## config.mk

```make
export PLATFORM = ihp-sg13g2
export DESIGN_NAME = mem_wr_stage
export DESIGN_NICKNAME = d
export VERILOG_FILES = /design/src/rtl/cpu_pipe_pkg.sv /design/src/rtl/pipe_reg_en.sv /design/src/rtl/mem_wr_stage.sv
export SDC_FILE = /design/constraint.sdc
export NUM_CORES = 1
export LEC_CHECK = 0
export BUFFER_PORTS_ARGS = -buffer_cell sg13g2_buf_2
export CORE_MARGIN = 22
export CORE_UTILIZATION = 42
export DETAILED_ROUTE_END_ITERATION = 7
export PLACE_DENSITY = 0.77
export SETUP_SLACK_MARGIN = 0.3
export SYNTH_ARGS = -nofsm -noshare
export SYNTH_HDL_FRONTEND = slang
export SYNTH_SLANG_ARGS = --single-unit
```

## constraint.sdc

```tcl
create_clock -name clk -period 0.84 [get_ports clk]
set_clock_uncertainty 0.2 [all_clocks]
set_input_delay 0.168 -clock clk [delete_from_list [all_inputs] [get_ports clk]]
set_output_delay 0.168 -clock clk [all_outputs]
set_load 0.05 [all_outputs]
```

## src/rtl/cpu_pipe_pkg.sv

```systemverilog
// cpu_pipe_pkg: shared pipeline types and constants for the CPU datapath.
package cpu_pipe_pkg;
  localparam int XLEN = 64;
  localparam int ZERO_REG = 31;
  typedef logic [4:0] reg_idx_t;
endpackage

```

## src/rtl/pipe_reg_en.sv

```systemverilog
// pipe_reg_en: width-parametrised register with async active-low reset, sync clear and hold-enable.
module pipe_reg_en #(
  parameter int W = 1
) (
  input  logic         clk,
  input  logic         reset,
  input  logic         clr,
  input  logic         en,
  input  logic [W-1:0] d,
  output logic [W-1:0] q
);
  always_ff @(posedge clk or negedge reset)
    if (!reset) q <= '0;
    else if (clr) q <= '0;
    else if (en) q <= d;
endmodule

```

## src/rtl/mem_wr_stage.sv

```systemverilog
// mem_wr_stage: MEM->WR pipeline register with valid, stall/flush, X31 write suppression and forwarding hits.
// Optional MEMWR_PERF_CNT_EN adds saturating stall_cnt/bubble_cnt outputs.
module mem_wr_stage
  import cpu_pipe_pkg::*;
#(
  parameter int DATA_W   = XLEN,
  parameter int REG_W    = $bits(reg_idx_t),
  parameter int NUM_FWD  = 2,
  parameter int ZERO_REG = cpu_pipe_pkg::ZERO_REG
) (
  input  logic                     clk,
  input  logic                     reset,
  input  logic                     stall,
  input  logic                     flush,
  input  logic                     Mem_valid,
  input  logic                     Mem_RegWE,
  input  logic [REG_W-1:0]         Mem_Rd,
  input  logic [DATA_W-1:0]        Mem_data,
  output logic                     Wr_valid,
  output logic                     Wr_RegWE,
  output logic [REG_W-1:0]         Wr_Rd,
  output logic [DATA_W-1:0]        Wr_data,
  input  logic [NUM_FWD*REG_W-1:0] fwd_src,
`ifdef MEMWR_PERF_CNT_EN
  output logic [31:0]              stall_cnt,
  output logic [31:0]              bubble_cnt,
`endif
  output logic [NUM_FWD-1:0]       fwd_hit
);
  logic w_we;
  assign w_we = Mem_valid & Mem_RegWE & (Mem_Rd != REG_W'(ZERO_REG));
  pipe_reg_en #(.W(2)) u_ctl (
    .clk(clk), .reset(reset), .clr(flush), .en(!stall),
    .d({Mem_valid, w_we}), .q({Wr_valid, Wr_RegWE})
  );
  // Payload is never cleared; a flush simply leaves it stale behind valid=0.
  pipe_reg_en #(.W(REG_W + DATA_W)) u_pay (
    .clk(clk), .reset(reset), .clr(1'b0), .en(!stall && !flush),
    .d({Mem_Rd, Mem_data}), .q({Wr_Rd, Wr_data})
  );
  for (genvar i = 0; i < NUM_FWD; i++) begin : g_fwd
    assign fwd_hit[i] = Wr_RegWE & (Wr_Rd == fwd_src[i*REG_W +: REG_W]);
  end
`ifdef MEMWR_PERF_CNT_EN
  logic [31:0] r_stall_cnt, r_bubble_cnt;
  always_ff @(posedge clk or negedge reset)
    if (!reset) begin
      r_stall_cnt  <= '0;
      r_bubble_cnt <= '0;
    end else begin
      if (stall && !flush && r_stall_cnt != '1) r_stall_cnt <= r_stall_cnt + 32'd1;
      if ((flush || (!stall && !Mem_valid)) && r_bubble_cnt != '1) r_bubble_cnt <= r_bubble_cnt + 32'd1;
    end
  assign stall_cnt  = r_stall_cnt;
  assign bubble_cnt = r_bubble_cnt;
`endif
endmodule

```

==> results of run 1 <==
[logic make-up (layout without fill, tap and decap cells)]
group / after synthesis / after routing / synth area share
flip-flops: 71 / 71 / 0.661
multiplexers: 69 / 69 / 0.241
XOR/XNOR: 10 / 10 / 0.0276
AND/OR/NAND/NOR: 10 / 10 / 0.0207
buffers and inverters: 8 / 284 / 0.0441
AO/OA/AOI/OAI: 3 / 3 / 0.00586
[metrics by stage]
step / worst slack, ns / power, W / instances / util
global route: -0.648 / 0.0113 / 447 / 0.803
CTS: -0.576 / 0.0108 / 426 / 0.776
detailed placement: -0.330 / 0.00738 / 360 / 0.583
global placement: -0.329 / 0.00734 / 360 / 0.583
finish: -0.607 / 0.0110 / 447 / 0.803
floorplan: -0.288 / 0.00667 / 171 / -
[layer usage]
layer   GRT usage  vias to the layer above  wire length [um]
Metal3      0.116                       30              5950
Metal5          0                        -                 0
Metal4          0                        0               150
Metal1          -                     1211                 -
Metal2      0.229                     1062              9200
[report_power, final]
group | switching, W | internal, W | total [W]
Clock | 0.000937 | 0.00146 | 0.00240
Sequential | 0.000267 | 0.00523 | 0.00549
Combinational | 0.00134 | 0.00172 | 0.00306
Total | 0.00254 | 0.00841 | 0.0110
[sequential cells by signal, summed over array words and instances, names as in the netlist]
register and cells:
u_ctl.q 2, u_pay.q 69
[path summary, 6_finish.rpt]
check                                           to  slack, ns  cells past startpoint
max                                     fwd_hit[1]      -0.61                      4
min                        u_pay.q[20]$_DFFE_PN0P_      -0.17                      2
max reg2reg                u_pay.q[68]$_DFFE_PN0P_       0.02                      3
min reg2reg                u_pay.q[34]$_DFFE_PN0P_       0.13                      1
max in group asynchronous  u_pay.q[44]$_DFFE_PN0P_       0.33                      3
min in group asynchronous   u_pay.q[4]$_DFFE_PN0P_      -0.13                      1
[synthesized netlist by cell type]
library cell	count
sg13g2_nor2_2	1
sg13g2_and3_1	2
sg13g2_nand2_1	2
sg13g2_nor4_1	2
sg13g2_xor2_1	8
sg13g2_buf_8	6
sg13g2_a21o_1	1
sg13g2_dfrbpq_1	71
sg13g2_a21oi_1	2
sg13g2_and4_1	1
sg13g2_mux2_2	9
sg13g2_mux2_1	60
sg13g2_buf_16	2
sg13g2_nand3b_1	1
sg13g2_xnor2_1	2
sg13g2_nand2b_1	1
[worst max-delay path, cell delays in order (launching register included)]
cell and delay [ns]:
sg13g2_dfrbpq_2 0.21, sg13g2_xor2_1 0.11, sg13g2_nor4_1 0.15, sg13g2_and3_2 0.18
sg13g2_buf_8 0.09
[layout make-up]
cell class | count | share of cell area
clock buffer | 17 | 0.0398
clock inverter | 9 | 0.00497
multi-input combinational | 92 | 0.161
sequential | 71 | 0.366
timing repair buffer | 258 | 0.428
[what timing repair did]
item | CTS | global route
hold endpoints to repair | 74 | 89
gates resized for setup | 184 | 20
setup endpoints to repair | 144 | 148
pin swaps | 8 | 7
setup buffers | 40 | 21
==> metrics, run 1 <==
worst supply voltage drop on vdd 14600 uV; final setup violating endpoints 73; synthesized area 5260 um2; ranking of synthesized cells by area sg13g2_dfrbpq_1, sg13g2_mux2_1, sg13g2_mux2_2; drt pass-1 iters 4; DR DRC count 0; Overall Global Routing Usage 0.0827; total via count in the routed design 2303; HPWL reported at the end of detailed placement 10200 um; growth of design area from synthesis to finish 87.1%; area of placed instances 7150 um2; Root Buffer sg13g2_buf_4; RD Place Congestion 0.585; sequential cell area 3610 um2; setup slack of the critical path after layout -0.607 ns; clock period minus final worst setup slack 1.45 ns; final design instance area without fill 9850 um2; Setup Crit Path Kind reg2out; Setup crit start u_pay.q[66]$_DFFE_PN0P_; area occupied by multi-input gates 1580 um2; synthesized area divided by synthesized cell count 30.8 um2; n_diodes 0; number of max-fanout violations in the final report 1; latest clock arrival within the worst-skew pair 0.32 ns; Antenna Violating Nets Remaining 0; pin count of the biggest net entering global routing 17; maxcap violations 0; ratio of final minimum period to clock period 1.72; highest fanout seen on the critical path 3; maximum number of buffers from clock root to sink 2; unrepaired setup endpoints after global routing true; transition time at the pin with the least slew margin 0.184 ns; Critical Path Sink Type output pin; Reg-to-Reg Start u_pay.q[68]$_DFFE_PN0P_; global-route wire length before repair 20900 um; initial cell density of the core 0.429; fill cell total of the finished layout 359; power density cells 1110 nW/um2; TritonCTS buffer count 17; first-iteration detailed-routing DRC count 116; total core area 12300 um2; synth warn 1; Arrival @ worst endpoint 1.08 ns; instance count of the mapped netlist 171; total number of placement rows 29; final-stage net count 525; flops & latches, synth 71; final wirelength 15300 um; cell taking the most area after synthesis sg13g2_dfrbpq_1; status finished, violations left; Final Max Slew Viols 0; hold_ws -0.167 ns; Die Y-Extent 156 um; post-DR vias/cell 5.15; Achievable Freq 691 MHz; leak pwr 304 nW; max-slew headroom at the worst pin 0.926; total die area 24300 um2; well-tap cell count 0; TritonCTS clock tree built; horizontal die dimension 156 um; required time of the worst setup path 0.47 ns; average wire length per cell after detail routing 34.2 um; number of levels in the clock H-tree 4; IO Pins 158; number of antenna violations at the first check in global routing 0; clock edge transition at the registers on the reported setup and hold paths 0.03 ns; aggregate global routing overflow 0; share of final-layout standard cells stronger than drive strength 1 0.673; number of distinct standard cells referenced by the synthesized netlist 16; most frequent standard cell in the layout excluding fill and tap cells sg13g2_buf_8; most used cells in the layout excluding fill and tap cells sg13g2_buf_8, sg13g2_buf_2, sg13g2_dfrbpq_2, sg13g2_buf_1, sg13g2_mux2_1; hold violation count in the final report 89; class of the most critical hold timing path in2reg; synthesized net count 256; violations in the final reports hold timing, fanout limit, setup timing; startpoint of the worst hold path Mem_data[20]; number of sinks handled by clock tree synthesis 71; startpoint type of the worst setup path flip-flop; portion of the post-synthesis area used by sequential elements 0.661; number of global-route vias before repair 2522; setup total negative slack -11.74 ns; top-area cell type share of the netlist area 0.661; Port Buffers 157
No activity file was read; power rests on OpenSTA's default activity.
==> run 2, diff against run 1 <==
BUFFER_PORTS_ARGS = -buffer_cell sg13g2_buf_4   (was -buffer_cell sg13g2_buf_2)
==> metrics, run 2 (synthesis gave the netlist of run 1 again) <==
status finished, violations left; violations in the final reports hold timing, fanout limit, setup timing; final wirelength 15400 um; Achievable Freq 666 MHz; highest fanout seen on the critical path 3; leak pwr 283 nW; final total power 0.0110 W; Overall Global Routing Usage 0.0833; GR Layer Usage Metal4 0; busiest layer in global routing Metal2; worst supply voltage drop on vdd 12800 uV; GR Layer Usage Metal3 0.122; aggregate global routing overflow 0; clock edge transition at the registers on the reported setup and hold paths 0.03 ns; TritonCTS buffer count 17; Comb pwr share 0.282; startpoint type of the worst setup path flip-flop; transition time at the pin with the least slew margin 0.190 ns; Critical Path Sink Type output pin; max-slew headroom at the worst pin 0.924; total die area 24300 um2; maxcap violations 0; fill cell total of the finished layout 371; largest registers in the final layout u_pay.q x69, u_ctl.q x2; n_diodes 0; Worst Reg2Reg Path Length in Cells 5; required time of the worst setup path 0.47 ns; Final Max Slew Viols 0; hold_ws -0.173 ns; hold violation count in the final report 92; final-stage net count 523; post-DR vias/cell 5.08; sequential cell area 3610 um2; initial cell density of the core 0.429; most frequent standard cell in the layout excluding fill and tap cells sg13g2_buf_8; IO Pins 158; share of final-layout standard cells stronger than drive strength 1 0.679; first-iteration detailed-routing DRC count 89; FF-to-FF setup slack -0.06 ns; well-tap cell count 0; Metal4 routed wirelength 65 um; Antenna Violating Nets Remaining 0; total Metal3 wirelength after detailed routing 6100 um; class of the most critical hold timing path in2reg; clock period minus final worst setup slack 1.50 ns; number of sinks handled by clock tree synthesis 71; pin count of the biggest net entering global routing 17; Port Buffers 157; maximum number of buffers from clock root to sink 2; growth of design area from synthesis to finish 93.2%; drt pass-1 iters 4; Die Y-Extent 156 um; setup total negative slack -12.18 ns; final setup violating endpoints 74; number of global-route vias before repair 2532; Clk pwr share 0.218; global-route wire length before repair 21100 um; total via count in the routed design 2261; latest clock arrival within the worst-skew pair 0.33 ns; internal power 0.00845 W; horizontal die dimension 156 um; proportion of power drawn by flip-flops and latches 0.500; total number of placement rows 29; Setup Crit Path Kind reg2out; length of routed wiring on Metal2 9220 um; TritonCTS clock tree built; net switching fraction of the power 0.229; flip-flop count of the largest register after layout 69; most used cells in the layout excluding fill and tap cells sg13g2_buf_8, sg13g2_buf_4, sg13g2_dfrbpq_2, sg13g2_mux2_1, sg13g2_buf_1; RD Place Congestion 0.581; Biggest register u_pay.q; cell depth of the worst min-delay path 2; HPWL reported at the end of detailed placement 11000 um; area occupied by multi-input gates 1580 um2; total core area 12300 um2; Root Buffer sg13g2_buf_4; unrepaired setup endpoints after global routing true; ratio of final minimum period to clock period 1.79; average wire length per cell after detail routing 34.6 um; number of levels in the clock H-tree 4; DR DRC count 0; Arrival @ worst endpoint 1.13 ns; Metal2 Usage GRT 0.224; net switching power 0.00252 W; power density cells 1080 nW/um2; number of antenna violations at the first check in global routing 0; number of max-fanout violations in the final report 1; setup slack of the critical path after layout -0.661 ns
## run 2: final timing paths
path,end,from
max,fwd_hit[1],u_pay.q[67]$_DFFE_PN0P_
max reg2reg,u_pay.q[65]$_DFFE_PN0P_,u_pay.q[65]$_DFFE_PN0P_
max in group asynchronous,u_pay.q[28]$_DFFE_PN0P_,reset
min reg2reg,u_pay.q[37]$_DFFE_PN0P_,u_pay.q[37]$_DFFE_PN0P_
min in group asynchronous,u_pay.q[19]$_DFFE_PN0P_,reset
min,u_pay.q[21]$_DFFE_PN0P_,Mem_data[21]
## run 2: worst max-delay path, stage by stage, from the launching register on
cell and delay [ns]:
sg13g2_dfrbpq_2 0.20, sg13g2_xor2_1 0.12, sg13g2_nor4_2 0.19, sg13g2_and3_2 0.19, sg13g2_buf_8 0.10
## run 2: what timing repair did
item | in CTS | in global routing
setup buffers | 39 | 18
endpoints found under the hold margin | 92 | 92
gates resized for setup | 97 | 16
setup endpoints to repair | 144 | 144
pin swaps | 8 | 4
## run 2: power by group through the flow
stage / combinational, W / sequential [W] / clock (W)
floorplan: 0.000452 / 0.00621 / 0
global placement: 0.00228 / 0.00543 / 0
detailed placement: 0.00231 / 0.00545 / 0
CTS: 0.00296 / 0.00547 / 0.00242
global route: 0.00322 / 0.00552 / 0.00255
finish: 0.00310 / 0.00549 / 0.00239
## run 2: per-stage QoR
step / cell area, um2 / std cells / setup WS, ns / util
floorplan: 5500 / 171 / -0.288 / -
finish: 10200 / 445 / -0.661 / 0.829
global route: 10200 / 445 / -0.704 / 0.829
global placement: 8200 / 362 / -0.311 / 0.669
detailed placement: 8200 / 362 / -0.332 / 0.669
CTS: 9900 / 427 / -0.577 / 0.808
## run 2: final cells by class
| class | count | area share |
|---|---|---|
| multi-input combinational | 92 | 0.156 |
| clock inverter | 9 | 0.00482 |
| clock buffer | 17 | 0.0385 |
| sequential | 71 | 0.355 |
| timing repair buffer | 256 | 0.446 |
## run 2: per-layer routing
metal | part of all wire | up-vias
Metal1 | - | 1213
Metal2 | 0.60 | 1032
Metal3 | 0.40 | 16
Metal4 | 0.0042 | 0
Metal5 | 0 | -
==> run 3, diff against run 2 <==
TNS_END_PERCENT = 5   (was default)
==> metrics, run 3 (synthesis gave the netlist of run 1 again) <==
initial cell density of the core 0.429; setup total negative slack -12.22 ns; ratio of final minimum period to clock period 1.73; growth of design area from synthesis to finish 84.4%; largest registers in the final layout u_pay.q x69, u_ctl.q x2; leak pwr 308 nW; post-DR vias/cell 5.35; total die area 24300 um2; maxcap violations 0; Comb pwr share 0.268; number of antenna violations at the first check in global routing 0; fill cell total of the finished layout 394; status finished, violations left; well-tap cell count 0; flip-flop count of the largest register after layout 69; max-slew headroom at the worst pin 0.925; internal power 0.00845 W; area occupied by multi-input gates 1570 um2; startpoint type of the worst setup path flip-flop; hold violation count in the final report 84; pin count of the biggest net entering global routing 17; total core area 12300 um2; maximum number of buffers from clock root to sink 2; transition time at the pin with the least slew margin 0.189 ns; number of max-fanout violations in the final report 1; global-route wire length before repair 19700 um; final setup violating endpoints 75; Biggest register u_pay.q; DR DRC count 0; total via count in the routed design 2107; number of levels in the clock H-tree 4; Setup Crit Path Kind reg2out; power density cells 1130 nW/um2; latest clock arrival within the worst-skew pair 0.33 ns; sequential cell area 3610 um2; Arrival @ worst endpoint 1.08 ns; final total power 0.0109 W; IO Pins 158; net switching fraction of the power 0.227; Achievable Freq 690 MHz; net switching power 0.00249 W; setup slack of the critical path after layout -0.609 ns; TritonCTS clock tree built; aggregate global routing overflow 0; hold_ws -0.178 ns; total number of placement rows 29; RD Place Congestion 0.569; average wire length per cell after detail routing 35.4 um; total Metal3 wirelength after detailed routing 5600 um; unrepaired setup endpoints after global routing true; highest fanout seen on the critical path 3; proportion of power drawn by flip-flops and latches 0.503; number of global-route vias before repair 2393; drt pass-1 iters 4; final-stage net count 466; length of routed wiring on Metal2 8170 um; required time of the worst setup path 0.47 ns; TritonCTS buffer count 17; most frequent standard cell in the layout excluding fill and tap cells sg13g2_buf_8; share of final-layout standard cells stronger than drive strength 1 0.736; Antenna Violating Nets Remaining 0; Port Buffers 157; clock edge transition at the registers on the reported setup and hold paths 0.03 ns; violations in the final reports hold timing, fanout limit, setup timing; HPWL reported at the end of detailed placement 10700 um; horizontal die dimension 156 um; Final Max Slew Viols 0; Overall Global Routing Usage 0.0779; class of the most critical hold timing path in2reg; number of sinks handled by clock tree synthesis 71; first-iteration detailed-routing DRC count 108; Metal4 routed wirelength 179 um; clock period minus final worst setup slack 1.45 ns; Clk pwr share 0.229; final wirelength 14000 um; n_diodes 0; Die Y-Extent 156 um; worst supply voltage drop on vdd 15300 uV; Critical Path Sink Type output pin; most used cells in the layout excluding fill and tap cells sg13g2_buf_8, sg13g2_buf_4, sg13g2_dfrbpq_2, sg13g2_mux2_1, sg13g2_buf_1; Root Buffer sg13g2_buf_4
run 3: cell count changes in the layout (fill, tap and decap cells not counted), sizes merged:
cell,previous run,this run
buf,273,222
run 3: per-stage QoR:
stage           util  cell area, um2  setup slack [ns]  instances  hold slack, ns
3_3_place_gp   0.645            7910            -0.307        358          0.0897
3_5_place_dp   0.645            7910            -0.361        358          0.0911
4_1_cts        0.781            9570            -0.600        392          -0.187
5_1_grt        0.792            9710            -0.652        394          -0.202
6_report       0.792            9710            -0.609        394          -0.178
2_1_floorplan      -            5270            -0.288        171          0.0207
run 3: worst max-delay path: stages (launching register included):
cell	delay (ns)
sg13g2_dfrbpq_2	0.20
sg13g2_xor2_1	0.13
sg13g2_nor4_2	0.16
sg13g2_and3_2	0.17
sg13g2_buf_8	0.09
run 3: power groups by stage:
stage               combinational [W]  clock [W]  sequential (W)
floorplan                    0.000428          0         0.00608
global placement              0.00224          0         0.00531
detailed placement            0.00227          0         0.00532
CTS                           0.00287    0.00254         0.00549
global route                  0.00303    0.00268         0.00554
finish                        0.00293    0.00251         0.00550
run 3: layout make-up:
type                            instances  share of cell area
Timing Repair Buffer                  199               0.416
Multi-Input combinational cell         92               0.162
Clock buffer                           23              0.0449
Sequential cell                        71               0.371
Clock inverter                          9             0.00505
run 3: routing by layer:
layer,track usage,part of all wire
Metal2,0.215,0.59
Metal3,0.110,0.40
Metal5,0,0
Metal4,0,0.013
run 3: path summary, 6_finish.rpt:
check                                   startpoint                      end  slack, ns  depth (start not counted)
min                                          flush   u_ctl.q[0]$_DFFE_PN0P_      -0.18                          3
max reg2reg                u_pay.q[67]$_DFFE_PN0P_  u_pay.q[67]$_DFFE_PN0P_      -0.01                          4
max in group asynchronous                    reset  u_pay.q[20]$_DFFE_PN0P_       0.37                          3
min in group asynchronous                    reset  u_pay.q[46]$_DFFE_PN0P_      -0.08                          2
max                        u_pay.q[67]$_DFFE_PN0P_               fwd_hit[1]      -0.61                          4
min reg2reg                 u_ctl.q[1]$_DFFE_PN0P_   u_ctl.q[1]$_DFFE_PN0P_       0.11                          2
run 3: timing repair:
item / CTS / global route
gates resized for setup: 165 / 10
endpoints found under the setup margin: 144 / 144
pin swaps: 6 / 3
hold endpoints to repair: 85 / 107
setup buffers: 2 / 2
gates cloned: 0 / 0
